[config.mk]
export PLATFORM = ihp-sg13g2
export DESIGN_NAME = mem_slave_ctrl
export DESIGN_NICKNAME = d
export VERILOG_FILES = /design/src/rtl/mem_pkg.sv /design/src/rtl/mem_array.sv /design/src/rtl/mem_slave_ctrl.sv
export SDC_FILE = /design/constraint.sdc
export NUM_CORES = 1
export LEC_CHECK = 0
export BUFFER_PORTS_ARGS = -buffer_cell sg13g2_buf_4
export CAP_MARGIN = 20
export CORE_MARGIN = 35
export CORE_UTILIZATION = 50
export CTS_CLUSTER_SIZE = 8
export DETAILED_ROUTE_END_ITERATION = 7
export PLACE_DENSITY = 0.69
export SLEW_MARGIN = 20
export SYNTH_ARGS = -nofsm -noshare
export SYNTH_HDL_FRONTEND = slang
export SYNTH_SLANG_ARGS = --single-unit
[constraint.sdc]
create_clock -name clk -period 2.5 [get_ports clk]
set_input_delay 0.375 -clock clk [delete_from_list [all_inputs] [get_ports clk]]
set_output_delay 0.375 -clock clk [all_outputs]
set_load 0.005 [all_outputs]
[src/rtl/mem_pkg.sv]
// Shared types and default widths for the memory slave controller and its storage array.
package mem_pkg;

    localparam int unsigned ADDR_W = 4;
    localparam int unsigned DATA_W = 8;
    localparam int unsigned CNT_W  = 4;

    typedef enum logic [1:0] {
        IDLE,
        WAIT,
        ACK
    } state_e;

    // Command captured from the bus when a request is accepted
    typedef struct packed {
        logic              wr_rd;
        logic [ADDR_W-1:0] addr;
        logic [DATA_W-1:0] wdata;
    } mem_cmd_t;

endpackage

[src/rtl/mem_array.sv]
// Word-addressed storage with synchronous write, registered read and synchronous clear.
module mem_array
    import mem_pkg::*;
#(
    parameter int unsigned ADDR_WIDTH = ADDR_W,
    parameter int unsigned WIDTH      = DATA_W,
    parameter int unsigned DEPTH      = 16
) (
    input  logic                  clk,
    input  logic                  res,
    input  logic                  we,
    input  logic                  re,
    input  logic [ADDR_WIDTH-1:0] addr,
    input  logic [WIDTH-1:0]      wdata,
    output logic [WIDTH-1:0]      rdata
);

    logic [WIDTH-1:0] mem [DEPTH];
    logic             hit;

    // Unimplemented words read as zero and silently drop writes
    assign hit = 32'(addr) < DEPTH;

    always_ff @(posedge clk) begin
        if (res) begin
            for (int i = 0; i < int'(DEPTH); i++) begin
                mem[i] <= '0;
            end
            rdata <= '0;
        end else begin
            if (we && hit) begin
                mem[addr] <= wdata;
            end
            if (re) begin
                rdata <= hit ? mem[addr] : '0;
            end
        end
    end

endmodule

[src/rtl/mem_slave_ctrl.sv]
// Memory bus target: accepts one request at a time, inserts wait states, then acknowledges for one cycle.
module mem_slave_ctrl
    import mem_pkg::*;
#(
    parameter int unsigned ADDR_WIDTH  = ADDR_W,
    parameter int unsigned WIDTH       = DATA_W,
    parameter int unsigned DEPTH       = 16,
    parameter int unsigned WAIT_STATES = 2
) (
    input  logic                  clk,
    input  logic                  res,
    input  logic                  valid,
    input  logic                  wr_rd,
    input  logic [ADDR_WIDTH-1:0] addr,
    input  logic [WIDTH-1:0]      wdata,
    output logic                  ready,
    output logic [WIDTH-1:0]      rdata,
    output logic                  addr_err,
    output logic                  proto_err
);

    state_e           state_q, state_d;
    logic [CNT_W-1:0] cnt_q, cnt_d;
    mem_cmd_t         cmd_q, cmd_d;
    mem_cmd_t         exe_cmd;
    logic             exec;
    logic             ready_d;
    logic             addr_err_d;
    logic             proto_err_d;
    logic             mem_we;
    logic             mem_re;

    always_ff @(posedge clk) begin
        if (res) begin
            state_q   <= IDLE;
            cnt_q     <= '0;
            cmd_q     <= '0;
            ready     <= 1'b0;
            addr_err  <= 1'b0;
            proto_err <= 1'b0;
        end else begin
            state_q   <= state_d;
            cnt_q     <= cnt_d;
            cmd_q     <= cmd_d;
            ready     <= ready_d;
            addr_err  <= addr_err_d;
            proto_err <= proto_err_d;
        end
    end

    always_comb begin
        state_d     = state_q;
        cnt_d       = cnt_q;
        cmd_d       = cmd_q;
        exe_cmd     = cmd_q;
        exec        = 1'b0;
        ready_d     = 1'b0;
        addr_err_d  = 1'b0;
        mem_we      = 1'b0;
        mem_re      = 1'b0;
        // Master must hold valid for the whole wait period
        proto_err_d = proto_err || ((state_q == WAIT) && !valid);

        case (state_q)
            IDLE: begin
                if (valid) begin
                    cmd_d = '{wr_rd: wr_rd, addr: addr, wdata: wdata};
                    if (WAIT_STATES > 0) begin
                        cnt_d   = CNT_W'(WAIT_STATES - 1);
                        state_d = WAIT;
                    end else begin
                        exe_cmd = cmd_d;
                        exec    = 1'b1;
                        state_d = ACK;
                    end
                end
            end
            WAIT: begin
                if (cnt_q == '0) begin
                    exec    = 1'b1;
                    state_d = ACK;
                end else begin
                    cnt_d = cnt_q - CNT_W'(1);
                end
            end
            ACK: begin
                state_d = IDLE;
            end
            default: begin
                state_d = IDLE;
            end
        endcase

        if (exec) begin
            ready_d    = 1'b1;
            addr_err_d = !(32'(exe_cmd.addr) < DEPTH);
            mem_we     = exe_cmd.wr_rd && !addr_err_d;
            mem_re     = !exe_cmd.wr_rd;
        end
    end

    mem_array #(
        .ADDR_WIDTH(ADDR_WIDTH),
        .WIDTH     (WIDTH),
        .DEPTH     (DEPTH)
    ) u_mem_array (
        .clk  (clk),
        .res  (res),
        .we   (mem_we),
        .re   (mem_re),
        .addr (exe_cmd.addr),
        .wdata(exe_cmd.wdata),
        .rdata(rdata)
    );

endmodule

==> impl_summary.log, run 1 <==
INFO  metric status = complete, but fails checks
INFO  metric violations = fanout limit
INFO  metric hold_path.class = primary input to flip-flop
INFO  metric first_pass_grt_wire_length = between 30 and 40 mm
INFO  metric drv_slew = 0
INFO  metric total_leakage_power = 797.5 nW
INFO  metric metal3RoutedLength = 10.25 mm
INFO  metric crit_start = cmd_q[9]
INFO  metric crit_path_top_delay_cell = sg13g2_nand2_1
INFO  metric crit_path_max_incr_delay = between 0.5 and 0.6 ns
INFO  metric fin_tns_setup = 0 ns
INFO  metric drv_fanout = 1
INFO  metric post_route_cells_drive_above_1_share = 9.152%
INFO  metric cts-buffers-inserted = 49
INFO  metric routedWlPerCell = 27.85 µm
INFO  metric sequential_element_share_of_the_synthesized_area = between 50% and 60%
INFO  metric die_height = roughly 240 µm
INFO  metric drtPass1Iterations = 4
INFO  metric crit_path_max_fanout = 8
INFO  metric final.fill_count = between 1000 and 1500
INFO  metric worst_hold_startpoint = res
INFO  metric cellPowerDensity = approximately 370 nW/µm²
INFO  metric final_critical_path_setup_slack = slightly below 0.7 ns
INFO  metric final_net_count = 911
INFO  metric fmax = ~550 MHz
INFO  metric metal2_length = between 10 and 15 mm
INFO  metric worstPathArrival = 2.06 ns
INFO  metric floorplan.die.width = around 240 µm
INFO  metric cts_tree = done
INFO  metric full_die_area = 58260 µm²
INFO  metric critical_path_cell_list = buf_1 -> nand2b_1 -> nor4_1 -> nand2_1 -> mux2_1
INFO  metric io_buffer_count = 25
INFO  metric top_cell_type_s_share_of_synthesized_area = 52.38%
INFO  metric relSlewSlack = 79.42%
INFO  metric post_cts_resize_count = 0
INFO  metric ys_seq_elements = 157
INFO  metric timing.final.crit_period = around 1.8 ns
INFO  metric synth_largest_area_cell = sg13g2_dfrbpq_1
INFO  metric rsz0062_at_grt = no
INFO  metric synth_ff_type = sg13g2_dfrbpq_1
INFO  metric number_of_antenna_violations_at_the_first_check_in_global_routing = 0
INFO  metric most_frequently_used_cell_type_in_the_post_synthesis_netlist = sg13g2_dfrbpq_1
INFO  metric dp_worst_setup_slack = 0.7154 ns
INFO  metric final.period_utilization = 72.56%
INFO  metric drc = 0
INFO  metric insertion_delay = around 0.37 ns
INFO  metric grt_pass1_vias = around 5700
INFO  metric ant_nets = 0
INFO  metric vias_per_cell = 5.872
INFO  metric vias_after_detailed_routing = 5261
INFO  metric cp-end-kind = flip-flop
INFO  metric route.final.wire_length = between 20 and 25 mm
INFO  metric r2r_start = cmd_q[9]
INFO  metric largest_net_degree_at_the_start_of_global_routing = 17
INFO  metric cts.root.buffer_cell = sg13g2_buf_8
INFO  metric grt_use_total = 5.820%
INFO  metric ctsHtreeMaxLevel = 5
INFO  metric ctsLongestPathBuffers = 3
INFO  metric route.metal4.wl = 1.024 mm
INFO  metric cts.clk_slew.worst_paths = 0.03 ns
INFO  metric worst-endpoint-required = 2.75 ns
INFO  metric initial_utilization = 51.67%
INFO  metric hold_violations = 0
INFO  metric path_class = flip-flop to flip-flop
INFO  metric ctsHoldBuffers = 0
INFO  metric ys_warn_count = 1
INFO  metric place_congestion = 0.4531
INFO  metric timing.clock.skew = 0.005704 ns
INFO  metric synth.lib_cells_used.distinct = 33
INFO  metric vdd_drop_max = 6.784 mV
INFO  metric tightestPinTransition = 0.5161 ns
INFO  metric startpoint_type = flip-flop
INFO  metric final-setup-viol-count = 0
INFO  metric area_delta_synth_final = 18.67%
INFO  metric maxCapViolCount = 0
INFO  metric syn_avg_cell_area = 22.05 µm²
INFO  metric synth.top_cells.by_count = sg13g2_dfrbpq_1, sg13g2_mux2_1, sg13g2_nor2b_1, sg13g2_buf_1, sg13g2_nand2_1
INFO  metric dr.first_iter.drc_count = 238
INFO  metric placement_rows = between 40 and 50
INFO  metric hpwlAfterDp = around 19 mm
INFO  metric antenna_cells_inserted = 0
INFO  metric synthCells = 666
INFO  metric syn_area = 14680 µm²
INFO  metric cts_setup_buffers = 0
INFO  metric coreArea = 28420 µm²
INFO  metric taps = 0
INFO  metric netlist_top_cells_area = sg13g2_dfrbpq_1, sg13g2_mux2_1, sg13g2_mux4_1, sg13g2_nor2b_1, sg13g2_buf_1
INFO  metric globalRoute.totalOverflow = 0
INFO  metric tritoncts_num_sinks = 157
INFO  metric design.portCount = 27
## layout make-up
cell class,count,area (µm²),share of cell area (%)
clock buffers,49,1504,8.632
clock inverters,3,16.33,0.09371
inverters,4,27.22,0.1562
multi-input cells,433,6189,35.52
flip-flops and latches,157,7691,44.14
tie cells,158,1147,6.581
repair buffers,92,851.0,4.883
## registers in the layout (all words and copies together) (netlist names)
register	flops
u_mem_array.mem	128
cnt_q	4
cmd_q	13
u_mem_array.rdata	8
proto_err	1
state_q	2
ready	1
## layout by cell type, fill, tap and decap left out, types with 2 or more instances in the layout
master	count
sg13g2_nor2_1	7
sg13g2_buf_8	33
sg13g2_nand2b_1	4
sg13g2_mux2_1	142
sg13g2_mux2_2	2
sg13g2_nor3_1	5
sg13g2_nand4_1	8
sg13g2_dfrbpq_1	157
sg13g2_mux4_1	32
sg13g2_buf_4	25
sg13g2_nand2_1	39
sg13g2_nand3_1	18
sg13g2_tiehi	157
sg13g2_nor4_1	7
sg13g2_a22oi_1	2
sg13g2_buf_16	16
sg13g2_or2_1	2
sg13g2_inv_1	6
sg13g2_nand3b_1	9
sg13g2_a21oi_1	16
sg13g2_buf_1	66
sg13g2_nor2b_1	129
sg13g2_or4_1	2
sg13g2_o21ai_1	2
## worst max-delay path: cells and delay by family (launching register included)
kind / cells / cell delay [ns]
mux: 1 / 0.24
flops: 1 / 0.26
simple gates: 3 / 0.93
buf+inv: 1 / 0.27
## routing by layer
metal | global-route usage, % | vias to the layer above | part of all wire [%]
Metal1 | - | 2772 | -
Metal2 | 14.65 | 2370 | 55
Metal3 | 8.821 | 119 | 41
Metal4 | 0.4419 | 0 | 4.1
Metal5 | 0 | - | 0
## power breakdown
group	total, mW	internal (mW)	switching [mW]
clock network	2.74	1.90	0.844
logic	0.266	0.121	0.144
registers	3.44	3.43	0.0150
total	6.45	5.45	1.00
## final timing paths
path                            to  cells past startpoint  slack, ns
max          u_mem_array.mem[2][2]                      5       0.69
min                      cmd_q[11]                      2       0.16
max reg2reg  u_mem_array.mem[2][2]                      5       0.69
min reg2reg              proto_err                      2       0.29
## cells by family after synthesis
group | count (synthesis) | share of synthesized area [%]
AO/OA/AOI/OAI | 21 | 1.359
buffers and inverters | 74 | 5.375
flip-flops | 157 | 52.38
multiplexers | 176 | 26.12
other | 2 | 0.09885
AND/OR/NAND/NOR | 236 | 14.67
## per-stage QoR
step | area (µm²) | std cells | util (%) | hold WS, ns | power (mW)
detailed placement | 15910 | 844 | 55.96 | 0.2851 | 3.732
global placement | 15910 | 844 | 55.96 | 0.2825 | 3.729
global route | 17430 | 896 | 61.31 | 0.1408 | 6.613
finish | 17430 | 896 | 61.31 | 0.1625 | 6.452
CTS | 17430 | 896 | 61.31 | 0.1351 | 6.471
floorplan | 15820 | 822 | - | 0.2673 | 3.678
No activity file was read; power rests on OpenSTA's default activity.
==> run 2: changes to the inputs <==
Settings changed: PLACE_DENSITY 0.69 to 0.72.
Clock period 2.5 ns to 1.6 ns, I/O delays scaled along.
==> impl_summary.log, run 2 (synthesized netlist as in run 1, its figures left out) <==
INFO  metric status = complete, but fails checks
INFO  metric violations = fanout limit
INFO  metric initial_utilization = 51.67% (unchanged)
INFO  metric die_height = 241.4 µm (unchanged)
INFO  metric worstPathArrival = 1.75 ns (-0.31 ns)
INFO  metric rsz0062_at_grt = no
INFO  metric whs_endpoint = cmd_q[12]
INFO  metric design.portCount = 27 (unchanged)
INFO  metric cts.root.buffer_cell = sg13g2_buf_8
INFO  metric pwr-share-seq = 53.3% (about the same)
INFO  metric final_critical_path_setup_slack = 0.09895 ns (-0.5871 ns)
INFO  metric vias_per_cell = 5.904 (+0.54%)
INFO  metric drv_fanout = 1 (unchanged)
INFO  metric area_delta_synth_final = 19.72%
INFO  metric clock_power_share = 42.5% (about the same)
INFO  metric final.fill_count = 1318 (-5.0%)
INFO  metric insertion_delay = 0.37 ns (about the same)
INFO  metric flip_flop_count_of_the_largest_register_after_layout = 128 (unchanged)
INFO  metric dp_worst_setup_slack = 0.1131 ns (-0.6023 ns)
INFO  metric largest_net_degree_at_the_start_of_global_routing = 17 (unchanged)
INFO  metric ant_nets = 0 (unchanged)
INFO  metric max_flop_register = u_mem_array.mem
INFO  metric switching_share = 15.60% (+0.042 points)
INFO  metric cts_tree = done
INFO  metric cellInternalPower = 8.515 mW (+56%)
INFO  metric power.switching = 1.574 mW (+57%)
INFO  metric cts.clk_slew.worst_paths = 0.03 ns (about the same)
INFO  metric post_route_cells_drive_above_1_share = 10.42% (+1.3 points)
INFO  metric layout_common_cells = sg13g2_dfrbpq_1, sg13g2_tiehi, sg13g2_mux2_1
INFO  metric ff2ff_setup_slack = 0.1 ns (-0.59 ns)
INFO  metric ctsHtreeMaxLevel = 5 (unchanged)
INFO  metric drv_slew = 0 (unchanged)
INFO  metric dr.first_iter.drc_count = 254 (+6.7%)
INFO  metric placed_cells = 859 (+1.8%)
INFO  metric hold_path.class = primary input to flip-flop
INFO  metric vias_after_detailed_routing = 5384 (+2.3%)
INFO  metric share_comb_of_total_power = 4.2% (about the same)
INFO  metric p_total = 10.09 mW (+56%)
INFO  metric maxCapViolCount = 0 (unchanged)
INFO  metric worst-r2r-cell-count = 6 (+1)
INFO  metric number_of_antenna_violations_at_the_first_check_in_global_routing = 0 (unchanged)
INFO  metric globalRoute.totalOverflow = 0 (unchanged)
INFO  metric crit-reg2reg-capture = u_mem_array.mem[5][2]
INFO  metric hpwlAfterDp = 19.49 mm (+4.8%)
INFO  metric final.period_utilization = 93.82% (+21 points)
INFO  metric final-setup-viol-count = 0 (unchanged)
INFO  metric placement_rows = 44 (unchanged)
INFO  metric ctsHoldBuffers = 0 (unchanged)
INFO  metric ctsLongestPathBuffers = 3 (unchanged)
INFO  metric route.final.wire_length = 26.32 mm (+5.5%)
INFO  metric coreArea = 28420 µm² (unchanged)
INFO  metric drc = 0 (unchanged)
INFO  metric place_congestion = 0.4531 (unchanged)
INFO  metric first_pass_grt_wire_length = 40.92 mm (+4.4%)
INFO  metric path_class = flip-flop to flip-flop
INFO  metric cp-end-kind = flip-flop
INFO  metric total_leakage_power = 804.0 nW (+0.81%)
INFO  metric tightestPinTransition = 0.4209 ns (-0.09517 ns)
INFO  metric grt_pass1_vias = 5761 (+1.3%)
INFO  metric floorplan.die.width = 241.4 µm (unchanged)
INFO  metric routedWlPerCell = 28.86 µm (+3.6%)
INFO  metric timing.final.crit_period = 1.501 ns (-0.3129 ns)
INFO  metric worst-endpoint-required = 1.85 ns (-0.90 ns)
INFO  metric final_net_count = 927 (+1.8%)
INFO  metric worst_hold_startpoint = wr_rd
INFO  metric cellPowerDensity = 573.9 nW/µm² (+55%)
INFO  metric taps = 0 (unchanged)
INFO  metric grt_use_total = 6.088% (+0.27 points)
INFO  metric drtPass1Iterations = 4 (unchanged)
INFO  metric antenna_cells_inserted = 0 (unchanged)
INFO  metric vdd_drop_max = 10.06 mV (+48%)
INFO  metric timing.clock.skew = 0.008727 ns (+0.003022 ns)
INFO  metric post_layout_nonfiller_instances = 912 (+1.8%)
INFO  metric startpoint_type = flip-flop
INFO  metric worst_hold_path_cells = 3 (+1)
INFO  metric full_die_area = 58260 µm² (unchanged)
INFO  metric fmax = 666.2 MHz (+21%)
INFO  metric io_buffer_count = 25 (unchanged)
INFO  metric relSlewSlack = 83.21% (+3.8 points)
INFO  metric fin_tns_setup = 0 ns (unchanged)
INFO  metric crit_path_max_fanout = 8 (unchanged)
INFO  metric r2r_start = state_q[1]
INFO  metric cts-buffers-inserted = 49 (unchanged)
INFO  metric hold_violations = 0 (unchanged)
INFO  metric tritoncts_num_sinks = 157 (unchanged)
INFO  metric layout_top_registers = u_mem_array.mem: 128 flops, cmd_q: 13 flops, u_mem_array.rdata: 8 flops
run 2: changes by cell type in the layout (fill, tap and decap cells not counted):
| cell | before | now |
|---|---|---|
| sg13g2_buf_1 | 66 | 69 |
| sg13g2_buf_2 | 1 | 13 |
| sg13g2_buf_8 | 33 | 34 |
run 2: power by group through the flow:
| stage | clock (mW) | sequential [mW] | combinational, mW |
|---|---|---|---|
| 3_5_place_dp | 0 | 5.43 | 0.412 |
| 4_1_cts | 4.32 | 5.38 | 0.414 |
| 3_3_place_gp | 0 | 5.43 | 0.406 |
| 5_1_grt | 4.50 | 5.38 | 0.457 |
| 6_report | 4.28 | 5.38 | 0.423 |
| 2_1_floorplan | 0 | 5.40 | 0.343 |
run 2: metrics by stage:
stage / utilization, % / hold WS (ns) / instance area, µm²
finish: 61.86 / 0.04454 / 17580
global route: 61.86 / 0.01763 / 17580
CTS: 61.83 / 0.01524 / 17570
detailed placement: 56.48 / 0.2883 / 16050
global placement: 56.48 / 0.2823 / 16050
floorplan: - / 0.2673 / 15820
run 2: worst max-delay path by stage:
stage,from,to,slack (ns),cells past startpoint
after CTS,state_q[1],u_mem_array.rdata[5],0.07,7
final,state_q[1],u_mem_array.mem[5][2],0.1,6
after floorplan,cmd_q[9],u_mem_array.rdata[7],0.47,6
after global placement,state_q[1],u_mem_array.mem[1][7],0.18,6
after detailed placement,state_q[1],u_mem_array.rdata[5],0.11,7
after global routing,cmd_q[8],u_mem_array.rdata[2],0.03,6
run 2: final cells by class:
type	count	area [µm²]	area share, %
sequential	157	7691	43.75
multi-input combinational	433	6189	35.20
clock buffer	49	1504	8.556
tie	158	1147	6.523
timing repair buffer	108	1005	5.718
inverter	4	27.22	0.1548
clock inverter	3	16.33	0.09289
run 2: timing repair:
action	CTS	global route
resized for setup	0	0
setup endpoints to repair	0	3
setup buffers	0	1
run 2: routing by layer:
layer	wire, µm	global-route usage [%]	up-vias
Metal1	-	-	2807
Metal2	15150	15.86	2468
Metal3	10530	9.050	107
Metal4	640	0.1547	2
Metal5	5	0	-
run 2: worst max-delay path, cell delays in order (launching register included):
cell             delay [ns]
sg13g2_dfrbpq_1        0.19
sg13g2_nand2b_1        0.20
sg13g2_buf_1           0.14
sg13g2_or3_2           0.19
sg13g2_nor3_1          0.21
sg13g2_buf_2           0.25
sg13g2_mux2_1          0.20
==> run 3: changes to the inputs <==
Settings changed: CORE_ASPECT_RATIO set to 1.2, PLACE_DENSITY 0.72 to not set, PLACE_DENSITY_LB_ADDON set to 0.3, REMOVE_ABC_BUFFERS set to 1.
==> impl_summary.log, run 3 (synthesized netlist as in run 1, its figures left out) <==
INFO  metric number_of_antenna_violations_at_the_first_check_in_global_routing = 0 (unchanged)
INFO  metric grt_pass1_vias = 5784 (+0.40%)
INFO  metric cp-end-kind = flip-flop
INFO  metric floorplan.die.width = 226.4 µm (-6.2%)
INFO  metric cts.root.buffer_cell = sg13g2_buf_8
INFO  metric cts.clk_slew.worst_paths = 0.02 ns (about the same)
INFO  metric cts_setup_buffers = 0 (unchanged)
INFO  metric layout_top_registers = u_mem_array.mem: 128 flops, cmd_q: 13 flops, u_mem_array.rdata: 8 flops
INFO  metric vdd_drop_max = 11.66 mV (+16%)
INFO  metric drtPass1Iterations = 4 (unchanged)
INFO  metric cellInternalPower = 8.517 mW (about the same)
INFO  metric timing.clock.skew = 0.006664 ns (-0.002062 ns)
INFO  metric post_route_cells_drive_above_1_share = 11.03% (+0.61 points)
INFO  metric hold_violations = 0 (unchanged)
INFO  metric cts_tree = done
INFO  metric largest_net_degree_at_the_start_of_global_routing = 17 (unchanged)
INFO  metric post_layout_nonfiller_instances = 916 (+0.44%)
INFO  metric full_die_area = 58360 µm² (+0.17%)
INFO  metric fmax = 700.8 MHz (+5.2%)
INFO  metric worst_hold_startpoint = wdata[7]
INFO  metric taps = 0 (unchanged)
INFO  metric routedWlPerCell = 28.38 µm (-1.7%)
INFO  metric globalRoute.totalOverflow = 0 (unchanged)
INFO  metric worst-endpoint-required = 1.85 ns (about the same)
INFO  metric placed_cells = 864 (+0.58%)
INFO  metric p_total = 10.09 mW (about the same)
INFO  metric initial_utilization = 51.88% (+0.21 points)
INFO  metric power.switching = 1.578 mW (+0.25%)
INFO  metric route.final.wire_length = 26.00 mm (-1.2%)
INFO  metric ant_nets = 0 (unchanged)
INFO  metric dr.first_iter.drc_count = 278 (+9.4%)
INFO  metric share_comb_of_total_power = 4.2% (about the same)
INFO  metric place_congestion = 0.4908 (+8.3%)
INFO  metric ctsLongestPathBuffers = 3 (unchanged)
INFO  metric endpoint_of_the_most_critical_setup_path = u_mem_array.mem[3][5]
INFO  metric tritoncts_num_sinks = 157 (unchanged)
INFO  metric startpoint_type = flip-flop
INFO  metric insertion_delay = 0.38 ns (about the same)
INFO  metric final_net_count = 931 (+0.43%)
INFO  metric ctsHoldBuffers = 0 (unchanged)
INFO  metric first_pass_grt_wire_length = 40.45 mm (-1.1%)
INFO  metric sequential_cell_area = 7691 µm² (unchanged)
INFO  metric area_delta_synth_final = 19.89%
INFO  metric fin_area = 17610 µm² (+0.14%)
INFO  metric final-setup-viol-count = 0 (unchanged)
INFO  metric timing.final.crit_period = 1.427 ns (-0.07415 ns)
INFO  metric vias_per_cell = 5.924 (+0.34%)
INFO  metric design.portCount = 27 (unchanged)
INFO  metric cellPowerDensity = 573.4 nW/µm² (about the same)
INFO  metric total_leakage_power = 779.7 nW (-3.0%)
INFO  metric flip_flop_count_of_the_largest_register_after_layout = 128 (unchanged)
INFO  metric tightestPinTransition = 0.3793 ns (-0.04166 ns)
INFO  metric final.period_utilization = 89.18% (-4.6 points)
INFO  metric antenna_cells_inserted = 0 (unchanged)
INFO  metric crit_start = state_q[1]
INFO  metric area_occupied_by_multi_input_gates = 6189 µm² (unchanged)
INFO  metric postPlaceCellArea = 16080 µm² (+0.20%)
INFO  metric path_class = flip-flop to flip-flop
INFO  metric ctsHtreeMaxLevel = 5 (unchanged)
INFO  metric coreArea = 28300 µm² (-0.41%)
INFO  metric pwr-share-seq = 53.3% (about the same)
INFO  metric vias_after_detailed_routing = 5426 (+0.78%)
INFO  metric crit_path_max_fanout = 8 (unchanged)
INFO  metric worst_hold_slack = 0.03776 ns (-0.006779 ns)
INFO  metric layout_common_cells = sg13g2_dfrbpq_1, sg13g2_tiehi, sg13g2_mux2_1
INFO  metric hold_path.class = primary input to flip-flop
INFO  metric maxCapViolCount = 0 (unchanged)
INFO  metric worst-r2r-cell-count = 5 (-1)
INFO  metric ff2ff_setup_slack = 0.17 ns (+0.07 ns)
INFO  metric status = complete, but fails checks
INFO  metric relSlewSlack = 84.87% (+1.7 points)
INFO  metric switching_share = 15.63% (+0.031 points)
INFO  metric placement_rows = 48 (+9.1%)
INFO  metric drc = 0 (unchanged)
INFO  metric die_height = 257.7 µm (+6.8%)
INFO  metric drv_fanout = 1 (unchanged)
INFO  metric final.fill_count = 1365 (+3.6%)
INFO  metric max_flop_register = u_mem_array.mem
INFO  metric grt_use_total = 6.010% (-0.079 points)
INFO  metric r2r_start = state_q[1]
INFO  metric io_buffer_count = 25 (unchanged)
INFO  metric hpwlAfterDp = 19.31 mm (-0.88%)
INFO  metric post_cts_resize_count = 0 (unchanged)
INFO  metric cts-buffers-inserted = 49 (unchanged)
INFO  metric clock_power_share = 42.5% (about the same)
INFO  metric drv_slew = 0 (unchanged)
INFO  metric worstPathArrival = 1.68 ns (-0.07 ns)
INFO  metric violations = fanout limit
INFO  metric rsz0062_at_grt = no
INFO  metric crit-reg2reg-capture = u_mem_array.mem[3][5]
-- run 3: changes by cell type in the layout (fill, tap and decap cells not counted), sizes merged --
cell	before	now
buf	157	161
-- run 3: how the worst min path moves through the flow --
stage,cells past startpoint,slack (ns),endpoint
4_1_cts,3,0.02,cmd_q[7]
3_3_place_gp,2,0.28,cnt_q[3]
6_report,3,0.04,cmd_q[7]
3_5_place_dp,2,0.30,proto_err
2_1_floorplan,2,0.27,cnt_q[3]
5_1_grt,3,0.02,cmd_q[7]
-- run 3: final cells by class --
class / count / share of cell area, %
Sequential cell: 157 / 43.69
Multi-Input combinational cell: 433 / 35.15
Clock buffer: 49 / 8.544
Tie cell: 158 / 6.513
Timing Repair Buffer: 112 / 5.854
Inverter: 4 / 0.1546
Clock inverter: 3 / 0.09275
-- run 3: metal layers --
metal / track usage [%] / wire length [µm] / vias up
Metal1: - / - / 2808
Metal2: 15.83 / 14690 / 2513
Metal3: 8.942 / 10700 / 103
Metal4: 0 / 599 / 2
Metal5: 0 / 5 / -
-- run 3: power groups by stage --
stage | clock (mW) | sequential [mW] | combinational [mW]
2_1_floorplan | 0 | 5.46 | 0.237
3_3_place_gp | 0 | 5.42 | 0.414
3_5_place_dp | 0 | 5.42 | 0.419
4_1_cts | 4.32 | 5.38 | 0.421
5_1_grt | 4.52 | 5.38 | 0.466
6_report | 4.29 | 5.38 | 0.428
-- run 3: critical path, cell delays in order, from the launching register on --
cell	delay (ns)
sg13g2_dfrbpq_1	0.20
sg13g2_nand2b_1	0.22
sg13g2_or3_2	0.24
sg13g2_nor3_1	0.19
sg13g2_buf_2	0.24
sg13g2_mux2_1	0.21
-- run 3: metrics by stage --
step	setup TNS, ns	setup WS, ns	util (%)
2_1_floorplan	-28.60	-0.3686	-
3_3_place_gp	0	0.2724	56.83
3_5_place_dp	0	0.2015	56.83
4_1_cts	0	0.2020	62.20
5_1_grt	0	0.1077	62.20
6_report	0	0.1731	62.20
